`config.mk`:
```
export PLATFORM = ihp-sg13g2
export DESIGN_NAME = alarm_ctrl
export DESIGN_NICKNAME = d
export VERILOG_FILES = /design/src/rtl/alarm_ctrl.sv
export SDC_FILE = /design/constraint.sdc
export NUM_CORES = 1
export LEC_CHECK = 0
export BUFFER_PORTS_ARGS = -buffer_cell sg13g2_buf_1
export CORE_ASPECT_RATIO = 1.75
export CORE_MARGIN = 20
export CORE_UTILIZATION = 45
export DETAILED_ROUTE_END_ITERATION = 10
export PLACE_DENSITY = 0.77
export SLEW_MARGIN = 20
export SYNTH_ARGS = -nofsm -noshare
export SYNTH_HDL_FRONTEND = slang
export SYNTH_SLANG_ARGS = --single-unit
```
`constraint.sdc`:
```
create_clock -name CP -period 3 [get_ports CP]
set_clock_uncertainty 0.05 [all_clocks]
set_input_delay 0.3 -clock CP [delete_from_list [all_inputs] [get_ports CP]]
set_output_delay 0.3 -clock CP [all_outputs]
set_load 0.02 [all_outputs]
```
`src/rtl/alarm_ctrl.sv`:
```
// Alarm stage: stores a BCD alarm time, compares it with the running clock, rings with snooze.
// Latency: RING/BUZZ assert one CP cycle after the matching TICK; loads land on the next edge.
// Backpressure: none; strobes are single-cycle and always consumed on the edge they are seen.
//
// Ports:
//   CP, nCR            clock (rising edge) and synchronous active-low reset
//   TICK               1 Hz strobe, one CP cycle wide; the only thing that advances time
//   Q_H/Q_M/Q_S        running time, BCD
//   SET, D_H, D_M      alarm load strobe and BCD alarm time to load
//   ALM_EN             arm switch (level); low forces IDLE
//   STOP, SNZ          user strobes; STOP wins when both are high
//   A_H/A_M            stored alarm time, BCD (preset source while setting the alarm)
//   RING, BUZZ, STATE  ringing flag, 1 Hz buzzer drive, state (00 IDLE, 01 RING, 10 SNOOZE)
module alarm_ctrl #(
  parameter int unsigned RING_SEC   = 60,
  parameter int unsigned SNOOZE_SEC = 300,
  parameter int unsigned MAX_SNOOZE = 3,
  parameter logic [7:0]  RST_H      = 8'h07,
  parameter logic [7:0]  RST_M      = 8'h00
) (
  input  logic       CP,
  input  logic       nCR,
  input  logic       TICK,
  input  logic [7:0] Q_H,
  input  logic [7:0] Q_M,
  input  logic [7:0] Q_S,
  input  logic       SET,
  input  logic [7:0] D_H,
  input  logic [7:0] D_M,
  input  logic       ALM_EN,
  input  logic       STOP,
  input  logic       SNZ,
  output logic [7:0] A_H,
  output logic [7:0] A_M,
  output logic       RING,
  output logic       BUZZ,
  output logic [1:0] STATE
);

  localparam int unsigned CNT_MAX = (RING_SEC > SNOOZE_SEC) ? RING_SEC : SNOOZE_SEC;
  localparam int unsigned CNT_W   = $clog2(CNT_MAX + 1);
  localparam int unsigned SNZ_W   = (MAX_SNOOZE < 1) ? 1 : $clog2(MAX_SNOOZE + 1);

  typedef enum logic [1:0] {
    S_IDLE   = 2'b00,
    S_RING   = 2'b01,
    S_SNOOZE = 2'b10
  } state_e;

  state_e             state_q, state_d;
  logic [7:0]         a_h_q, a_h_d;
  logic [7:0]         a_m_q, a_m_d;
  logic [CNT_W-1:0]   cnt_q, cnt_d;
  logic [SNZ_W-1:0]   snz_q, snz_d;
  logic               phase_q, phase_d;

  logic load_ok;
  logic match;

  function automatic logic bcd_ok(input logic [7:0] v);
    return (v[7:4] <= 4'd9) && (v[3:0] <= 4'd9);
  endfunction

  // Out-of-range loads are dropped entirely so the stored alarm is always a legal time.
  assign load_ok = SET && bcd_ok(D_H) && bcd_ok(D_M) && (D_H <= 8'h23) && (D_M <= 8'h59);

  // Compares against the registered alarm, so a same-edge SET cannot affect this match.
  assign match = TICK && ALM_EN && (state_q == S_IDLE) &&
                 (Q_H == a_h_q) && (Q_M == a_m_q) && (Q_S == 8'h00);

  always_comb begin
    state_d = state_q;
    a_h_d   = a_h_q;
    a_m_d   = a_m_q;
    cnt_d   = cnt_q;
    snz_d   = snz_q;
    phase_d = phase_q;

    if (load_ok) begin
      a_h_d = D_H;
      a_m_d = D_M;
    end

    case (state_q)
      S_IDLE: begin
        cnt_d   = '0;
        phase_d = 1'b0;
        if (match) begin
          state_d = S_RING;
          cnt_d   = CNT_W'(RING_SEC);
          snz_d   = '0;
          phase_d = 1'b1;
        end
      end

      S_RING: begin
        if (!ALM_EN || STOP) begin
          state_d = S_IDLE;
          cnt_d   = '0;
          phase_d = 1'b0;
        end else if (SNZ) begin
          if (snz_q < SNZ_W'(MAX_SNOOZE)) begin
            state_d = S_SNOOZE;
            cnt_d   = CNT_W'(SNOOZE_SEC);
            snz_d   = snz_q + 1'b1;
            phase_d = 1'b0;
          end else begin
            // Snoozes exhausted: the press behaves as STOP.
            state_d = S_IDLE;
            cnt_d   = '0;
            phase_d = 1'b0;
          end
        end else if (TICK) begin
          // <= 1 rather than == 1 also catches a zero count, so it can never wrap.
          if (cnt_q <= CNT_W'(1)) begin
            state_d = S_IDLE;
            cnt_d   = '0;
            phase_d = 1'b0;
          end else begin
            cnt_d   = cnt_q - 1'b1;
            phase_d = ~phase_q;
          end
        end
      end

      S_SNOOZE: begin
        if (!ALM_EN || STOP) begin
          state_d = S_IDLE;
          cnt_d   = '0;
          phase_d = 1'b0;
        end else if (TICK) begin
          if (cnt_q <= CNT_W'(1)) begin
            state_d = S_RING;
            cnt_d   = CNT_W'(RING_SEC);
            phase_d = 1'b1;
          end else begin
            cnt_d = cnt_q - 1'b1;
          end
        end
      end

      default: begin
        // Encoding 11 is never produced; recover to IDLE if it ever appears.
        state_d = S_IDLE;
        cnt_d   = '0;
        phase_d = 1'b0;
      end
    endcase
  end

  always_ff @(posedge CP) begin
    if (!nCR) begin
      state_q <= S_IDLE;
      a_h_q   <= RST_H;
      a_m_q   <= RST_M;
      cnt_q   <= '0;
      snz_q   <= '0;
      phase_q <= 1'b0;
    end else begin
      state_q <= state_d;
      a_h_q   <= a_h_d;
      a_m_q   <= a_m_d;
      cnt_q   <= cnt_d;
      snz_q   <= snz_d;
      phase_q <= phase_d;
    end
  end

  assign A_H   = a_h_q;
  assign A_M   = a_m_q;
  assign STATE = state_q;
  assign RING  = (state_q == S_RING);
  assign BUZZ  = (state_q == S_RING) && phase_q;

endmodule

```
==> results of run 1 <==
-- path summary, 6_finish.rpt --
kind	startpoint	end	slack, ps
max	A_H[3]	STATE[0]	1430
min	D_M[0]	A_M[0]	200
max reg2reg	A_H[3]	STATE[0]	1430
min reg2reg	A_M[7]	A_M[7]	250
-- cell families (layout without fill, tap and decap cells) --
kind of cell    count (synthesis)  count (layout)  synth area share [%]
flops                          30              30                  45.8
other cells                     1              30                 0.226
simple gates                   91              91                  28.0
xor+xnor                       19              19                  8.60
buf+inv                        16              93                  3.56
compound gates                 45              45                  13.8
-- sequential cells by signal, summed over array words and instances, names as in the netlist --
| register | cells |
|---|---|
| cnt_q | 9 |
| A_H | 8 |
| A_M | 8 |
| STATE | 2 |
| snz_q | 2 |
| phase_q | 1 |
-- placed cells by master (no fill, tap or decap), drive strengths merged, types with 9 or more instances in the layout --
| cell type | n |
|---|---|
| a21oi | 23 |
| nand2b | 18 |
| tiehi | 30 |
| xor2 | 13 |
| nand2 | 17 |
| inv | 11 |
| o21ai | 15 |
| buf | 82 |
| dfrbpq | 30 |
| nor2 | 9 |
-- layout make-up --
cell class	count	area (sq um)	share of cell area (%)
clock buffer	9	131	3.25
clock inverter	2	10.9	0.271
inverter	9	49.0	1.22
multi-input combinational	155	1620	40.2
sequential	30	1470	36.5
tie	30	218	5.41
timing repair buffer	73	530	13.2
-- metrics by stage --
| stage | area, sq um | utilization, % |
|---|---|---|
| after detailed placement | 3880 | 57.9 |
| after global placement | 3880 | 57.9 |
| after global routing | 4020 | 60.0 |
| after CTS | 4020 | 60.0 |
| after floorplan | 3420 | - |
| final | 4020 | 60.0 |
-- tightest hold or removal path, cell delays in order --
cell and delay [ps]:
buf_1 50, nand2_1 30, a21oi_1 50
-- power groups by stage --
stage          clock, mW  sequential (mW)  combinational (mW)
6_report           0.202            0.537              0.0432
3_5_place_dp           0            0.543              0.0425
3_3_place_gp           0            0.543              0.0414
4_1_cts            0.210            0.537              0.0427
5_1_grt            0.227            0.537              0.0481
2_1_floorplan          0            0.544              0.0208
-- metal layers --
layer	global-route usage, %	vias up	part of all wire [%]
Metal1	-	906	-
Metal2	19.0	684	61
Metal3	8.19	42	35
Metal4	0	0	3.9
Metal5	0	-	0
==> metrics.yaml, run 1 <==
drt-metal2-wl_mm: 4.23
p_clk_share_pct: 25.8
fin_nets: 355
fmax_mhz: 637
drcViolationCount: 0
run_status: "finished clean"
p_total_mw: 0.783
hold_slack_ps: 205
seq_power_share_pct: 68.7
slowest_stage: "nand4_1"
preCtsSetupSlack_ps: 1220
irDropWorstVdd_mv: 1.14
internal-power_mw: 0.667
synthDistinctLibCells: 29
chipHeight_um: 152
yosys-top-cells-count: "dfrbpq_1, a21oi_1, nand2b_1, nand2_1, o21ai_1"
cp_common_cell: "nand4_1"
relSlewSlack_pct: 81.7
die-area_sq_um: 15700
io_buffers: 66
gp_congestion: 0.532
antenna_found_initial: 0
grt_pass1_wl_mm: 10.6
boundaryPins: 67
fin_tns_setup_ps: 0
clock-root-buffer: "buf_4"
worstSetupPathType: "register to register"
fanout_violations: 0
cts_tree: "built"
wire_per_inst_um: 22.6
cts_buffers: 9
nWellTaps: 0
hold_buffers: 0
crit_chain: "xnor2_1 > nand4_1 > nor4_1 > nand4_1 > a221oi_1"
final-setup-viol-count: 0
switching_share_pct: 14.8
firstDrtPassIters: 4
ctsResizeCount: 0
drt_iter0_drc: 105
initial_utilization_pct: 47.8
num_rows: 28
maxCapViolCount: 0
ys_seq_elements: 30
worst-path-stages: 5
cts_max_level: 3
gr-total-overflow: 0
cp_max_fo: 8
synth_top_area_cell: "dfrbpq_1"
route.metal3.wl_mm: 2.46
slew_violations: 0
fin_crit_sh_pct: 52.3
yosys.cell_count.top_type: "dfrbpq_1"
arrival_ps: 1590
dp_hpwl_mm: 5.92
pwr-share-comb_pct: 5.5
clk_path_buf_depth: 2
clock-sinks: 30
area_growth_pct: 25.5
antenna_left: 0
grt_pass1_vias: 1599
worst_pin_slew_ps: 458
netlist_area_sq_um: 3210
yosysWarnings: 1
max_stage_delay_ps: 460
cp-end-kind: "register"
wl_metal4_um: 270
core-area_sq_um: 6710
path_buf_inv: 0
grt_max_degree: 9
synth_ff_type: "dfrbpq_1"
p_leak_nw: 176
synth-seq-area-share_pct: 45.8
postLayoutSetupSlackWorst_ps: 1430
num_antenna_cells: 0
cp-start-kind: "register"
drive_gt1_share_pct: 5.52
ys_top_cells_by_area: "dfrbpq_1, a21oi_1, xor2_1"
rsz0062_at_grt: "no"
clk_latency_ps: 220
reg2reg_depth: 5
yosys.area.top_type_share_pct: 45.8
critPathTopFamily: "simple AND/OR/NAND/NOR gates"
grt_usage_pct: 6.46
final-instance-count-excl-fill: 308
synth_area_per_cell_sq_um: 15.9
p_switching_mw: 0.116
powerDensity_nw_per_um2: 195
syn_inst: 202
hp-class: "input pin to register"
cts_setup_buffers: 0
hold_violations: 0
dp_cells: 297
die_x_um: 104
fin_crit_ps: 1570
drt_wl_total_mm: 6.96
crit_required_ps: 3020
clkTransAtPathRegs_ps: 40
n_fill_cell: 402
holdPathStages: 3
vias: 1632
vias_per_cell: 5.30
(Power assumes the default switching activity.)
==> inputs of run 2 (changes only) <==
PLACE_DENSITY = 0.8   (was 0.77)
clock period = 1.38 ns   (was 3 ns; I/O delays follow)
==> run 2 against run 1 <==
Effect of this change: sequential power rose by 120%; wire length rose by 1.7%; clock-buffer cell count did not move; via count rose by 4.4%; global-route usage barely moved; core utilization rose by 0.46 points; final area rose by 0.77%; hold slack got worse by 170 ps; total power rose by 120%.
==> metrics.yaml, run 2 (synthesis gave the netlist of run 1 again) <==
run_status: "finished clean"  # unchanged
fin_nets: 357  # was 355
final_cell_mix: "buf_1, dfrbpq_1, tiehi"  # unchanged
fanout_violations: 0  # unchanged
slew_violations: 0  # unchanged
cts_max_level: 3  # unchanged
rsz0062_at_grt: "no"  # unchanged
cts_buffers: 9  # unchanged
pwr-share-comb_pct: 5.5  # about the same
path_buf_inv: 1  # was 0
clk_latency_ps: 210  # was 220 ps
die_x_um: 104  # unchanged
wire_per_inst_um: 22.8  # was 22.6 um
final-instance-count-excl-fill: 310  # was 308
antenna_found_initial: 0  # unchanged
cp_common_cell: "nand4_1"  # unchanged
drt_iter0_drc: 80  # was 105
area_growth_pct: 26.4  # was 25.5%
maxCapViolCount: 0  # unchanged
powerDensity_nw_per_um2: 423  # was 195 nW/um^2
clock-root-buffer: "buf_4"  # unchanged
vias: 1704  # was 1632
critPathTopFamily: "simple AND/OR/NAND/NOR gates"  # unchanged
p_total_mw: 1.71  # was 0.783 mW
fin_crit_ps: 1260  # was 1570 ps
num_antenna_cells: 0  # unchanged
hp-class: "input pin to register"  # unchanged
largest-register: "cnt_q"  # unchanged
grt_pass1_vias: 1666  # was 1599
firstDrtPassIters: 4  # unchanged
hold_slack_ps: 38.6  # was 205 ps
gr-total-overflow: 0  # unchanged
io_buffers: 66  # unchanged
cp-end-kind: "register"  # unchanged
dp_cells: 299  # was 297
grt_usage_pct: 6.48  # was 6.46%
post-route-util_pct: 60.5  # was 60.0%
crit_required_ps: 1400  # was 3020 ps
chipHeight_um: 152  # unchanged
fmax_mhz: 793  # was 637 MHz
largest_reg_flops: 9  # unchanged
vias_per_cell: 5.50  # was 5.30
cp-start-kind: "register"  # unchanged
boundaryPins: 67  # unchanged
dp_hpwl_mm: 6.10  # was 5.92 mm
crit_chain: "xnor2_1 > nand4_1 > nor4_2 > nand4_1 > buf_2 > a221oi_1"  # was xnor2_1 > nand4_1 > nor4_1 > nand4_1 > a221oi_1
clk_path_buf_depth: 2  # unchanged
p_leak_nw: 175  # was 176 nW
die-area_sq_um: 15700  # unchanged
postLayoutSetupSlackWorst_ps: 119  # was 1430 ps
fin_tns_setup_ps: 0  # unchanged
clkTransAtPathRegs_ps: 40  # about the same
grt_max_degree: 9  # unchanged
seq_power_share_pct: 68.1  # was 68.7%
gp_congestion: 0.545  # was 0.532
switching_share_pct: 15.4  # was 14.8%
drcViolationCount: 0  # unchanged
p_switching_mw: 0.264  # was 0.116 mW
n_fill_cell: 396  # was 402
clock-sinks: 30  # unchanged
layout_commonest_cell: "buf_1"  # unchanged
worstSetupPathType: "register to register"  # unchanged
preCtsSetupSlack_ps: 63.0  # was 1220 ps
drt_wl_total_mm: 7.08  # was 6.96 mm
relSlewSlack_pct: 89.1  # was 81.7%
antenna_left: 0  # unchanged
nWellTaps: 0  # unchanged
worst_pin_slew_ps: 273  # was 458 ps
core-area_sq_um: 6710  # unchanged
max_stage_delay_ps: 200  # was 460 ps
placed_cell_area_sq_um: 3900  # was 3880 sq um
initial_utilization_pct: 47.8  # unchanged
p_clk_share_pct: 26.4  # was 25.8%
arrival_ps: 1280  # was 1590 ps
irDropWorstVdd_mv: 4.17  # was 1.14 mV
hold_violations: 0  # unchanged
slowest_stage: "dfrbpq_1"  # was nand4_1
grt_pass1_wl_mm: 10.8  # was 10.6 mm
drive_gt1_share_pct: 6.77  # was 5.52%
internal-power_mw: 1.45  # was 0.667 mW
cts_tree: "built"  # unchanged
fin_area_sq_um: 4060  # was 4020 sq um
final-setup-viol-count: 0  # unchanged
fin_crit_sh_pct: 91.4  # was 52.3%
hold_buffers: 0  # unchanged
num_rows: 28  # unchanged
cp_max_fo: 8  # unchanged
-- run 2: changes by cell type in the layout (fill, tap and decap cells not counted), sizes merged --
cell	before	now
buf	82	84
-- run 2: area by class of cell --
type | count | area, sq um | area share, %
clock buffer | 9 | 131 | 3.22
clock inverter | 2 | 10.9 | 0.268
inverter | 9 | 49.0 | 1.21
multi-input combinational | 155 | 1630 | 40.2
sequential | 30 | 1470 | 36.2
tie | 30 | 218 | 5.37
timing repair buffer | 75 | 548 | 13.5
-- run 2: what timing repair did --
action                                 CTS  global route
endpoints found under the hold margin    0             0
setup buffers                            0             0
resized for setup                        0             3
setup endpoints to repair                0             3
-- run 2: metal layers --
| metal | wire length [um] | track usage (%) | vias to the layer above |
|---|---|---|---|
| Metal2 | 4150 | 18.3 | 727 |
| Metal1 | - | - | 910 |
| Metal5 | 26 | 0 | - |
| Metal4 | 326 | 0.332 | 5 |
| Metal3 | 2570 | 8.54 | 62 |
-- run 2: power groups by stage --
| stage | sequential [mW] | clock, mW | combinational (mW) |
|---|---|---|---|
| after detailed placement | 1.18 | 0 | 0.0932 |
| after floorplan | 1.18 | 0 | 0.0452 |
| final | 1.17 | 0.452 | 0.0947 |
| after global routing | 1.17 | 0.499 | 0.106 |
| after CTS | 1.17 | 0.463 | 0.0934 |
| after global placement | 1.18 | 0 | 0.0915 |
-- run 2: worst paths after layout --
kind / slack, ps / startpoint / to / depth (start not counted)
worst max-delay path: 120 / A_H[3] / STATE[0] / 6
worst min-delay path: 40 / nCR / A_H[2] / 2
worst max register to register: 120 / A_H[3] / STATE[0] / 6
worst min register to register: 240 / A_H[7] / A_H[7] / 1
==> inputs of run 3 (changes only) <==
CORE_ASPECT_RATIO = not set   (was 1.75)
==> run 3 against run 2 <==
Effect of this change: combinational power about the same; cell count increased by 0.97%; clock power decreased by 0.9%; final area increased by 0.45%; via count decreased by 2.6%; sequential cell count unchanged; hold slack improved by 4.0 ps; critical path type unchanged; critical endpoint unchanged; largest cell class unchanged; highest routed layer unchanged.
==> metrics.yaml, run 3 (synthesis gave the netlist of run 1 again) <==
run_status: "finished clean"  # unchanged
drcViolationCount: 0  # unchanged
cts_buffers: 9  # unchanged
dp_cells: 299  # unchanged
worstSetupPathType: "register to register"  # unchanged
largest_reg_flops: 9  # unchanged
layout_commonest_cell: "buf_1"  # unchanged
chipHeight_um: 124  # was 152 um
antenna_found_initial: 0  # unchanged
final-setup-viol-count: 0  # unchanged
core-area_sq_um: 6670  # was 6710 sq um
num_antenna_cells: 0  # unchanged
hold_buffers: 0  # unchanged
drt_iter0_drc: 99  # was 80
p_leak_nw: 172  # was 175 nW
cp_max_fo: 7  # was 8
slew_violations: 0  # unchanged
fin_tns_setup_ps: 0  # unchanged
fin_crit_ps: 1280  # was 1260 ps
fin_nets: 360  # was 357
crit_end: "STATE[0]"  # unchanged
grt_max_degree: 9  # unchanged
irDropWorstVdd_mv: 3.27  # was 4.17 mV
grt_usage_pct: 6.38  # was 6.48%
clock-sinks: 30  # unchanged
boundaryPins: 67  # unchanged
n_fill_cell: 384  # was 396
reg2reg_depth: 6  # unchanged
area_growth_pct: 27.0  # was 26.4%
wire_per_inst_um: 22.0  # was 22.8 um
arrival_ps: 1300  # was 1280 ps
initial_utilization_pct: 48.1  # was 47.8%
relSlewSlack_pct: 88.4  # was 89.1%
worst_pin_slew_ps: 292  # was 273 ps
nWellTaps: 0  # unchanged
route.metal3.wl_mm: 2.88  # was 2.57 mm
cp-end-kind: "register"  # unchanged
clk_latency_ps: 220  # was 210 ps
num_rows: 21  # was 28
hold_violations: 0  # unchanged
firstDrtPassIters: 4  # unchanged
die-area_sq_um: 15500  # was 15700 sq um
largest-register: "cnt_q"  # unchanged
cts_max_level: 3  # unchanged
maxCapViolCount: 0  # unchanged
gp_congestion: 0.538  # was 0.545
drive_gt1_share_pct: 6.07  # was 6.77%
vias: 1660  # was 1704
regToRegSetupSlack_ps: 100  # was 120 ps
final-instance-count-excl-fill: 313  # was 310
crit_required_ps: 1400  # about the same
gr-total-overflow: 0  # unchanged
rsz0062_at_grt: "no"  # unchanged
vias_per_cell: 5.30  # was 5.50
clock-root-buffer: "buf_4"  # unchanged
die_x_um: 124  # was 104 um
drt-metal2-wl_mm: 3.89  # was 4.15 mm
powerDensity_nw_per_um2: 420  # was 423 nW/um^2
fmax_mhz: 783  # was 793 MHz
io_buffers: 66  # unchanged
setup.worst_path.start: "A_H[5]"  # was A_H[3]
dp_hpwl_mm: 5.82  # was 6.10 mm
drt_wl_total_mm: 6.87  # was 7.08 mm
r2r-start: "A_H[5]"  # was A_H[3]
clkTransAtPathRegs_ps: 30  # was 40 ps
cp-start-kind: "register"  # unchanged
final_cell_mix: "buf_1, dfrbpq_1, tiehi"  # unchanged
wl_metal4_um: 78  # was 326 um
clk_path_buf_depth: 2  # unchanged
fin_crit_sh_pct: 92.5  # was 91.4%
grt_pass1_vias: 1742  # was 1666
timing.rr.end: "STATE[0]"  # unchanged
hp-class: "input pin to register"  # unchanged
grt_pass1_wl_mm: 10.8  # about the same
p_total_mw: 1.71  # about the same
cts_tree: "built"  # unchanged
antenna_left: 0  # unchanged
fanout_violations: 0  # unchanged
[run 3: cell types whose count changed in the layout (fill, tap and decap cells not counted), sizes merged]
cell / change
buf: +3
[run 3: routing by layer]
layer | part of all wire, % | GRT usage (%)
Metal3 | 42 | 9.52
Metal5 | 0.42 | 0
Metal2 | 57 | 16.9
Metal4 | 1.1 | 0
[run 3: timing repair]
item                                    CTS  global route
endpoints found under the setup margin    0             7
setup buffers                             0             3
gates resized for setup                   0             2
[run 3: final cells by class]
cell class                 instances  area [sq um]  share of cell area, %
inverter                           9          49.0                   1.20
multi-input combinational        155          1630                   40.0
sequential                        30          1470                   36.1
clock buffer                       9           131                   3.21
timing repair buffer              78           568                   13.9
clock inverter                     2          10.9                  0.267
tie                               30           218                   5.35
[run 3: stage by stage]
stage               setup WS, ps  cell area, sq um  hold WS [ps]  utilization (%)
global placement            97.7              3900           234             58.4
global route                7.53              4070          27.8             61.1
detailed placement          22.3              3900           241             58.4
CTS                         1.44              4040          32.9             60.6
floorplan                    198              3420           194                -
finish                       103              4070          42.6             61.1
[run 3: power by group]
group | switching [mW] | internal, mW | total, mW
clock | 0.206 | 0.242 | 0.448
combinational | 0.0531 | 0.0414 | 0.0945
sequential | 0.00167 | 1.17 | 1.17
total | 0.261 | 1.45 | 1.71
[run 3: how the worst min path moves through the flow]
stage / start / end / slack [ps] / cells after the start
floorplan: D_H[3] / A_H[3] / 190 / 2
global placement: A_H[6] / A_H[6] / 230 / 1
detailed placement: A_H[7] / A_H[7] / 240 / 1
CTS: D_M[4] / A_M[4] / 30 / 3
global route: D_M[4] / A_M[4] / 30 / 3
finish: D_M[0] / A_M[0] / 40 / 3
[run 3: worst max-delay path, cell delays in order, from the launching register on]
cell,delay (ps)
dfrbpq_1,200
xnor2_1,110
nand4_1,200
nor4_2,150
nand4_1,130
buf_2,130
a221oi_1,160
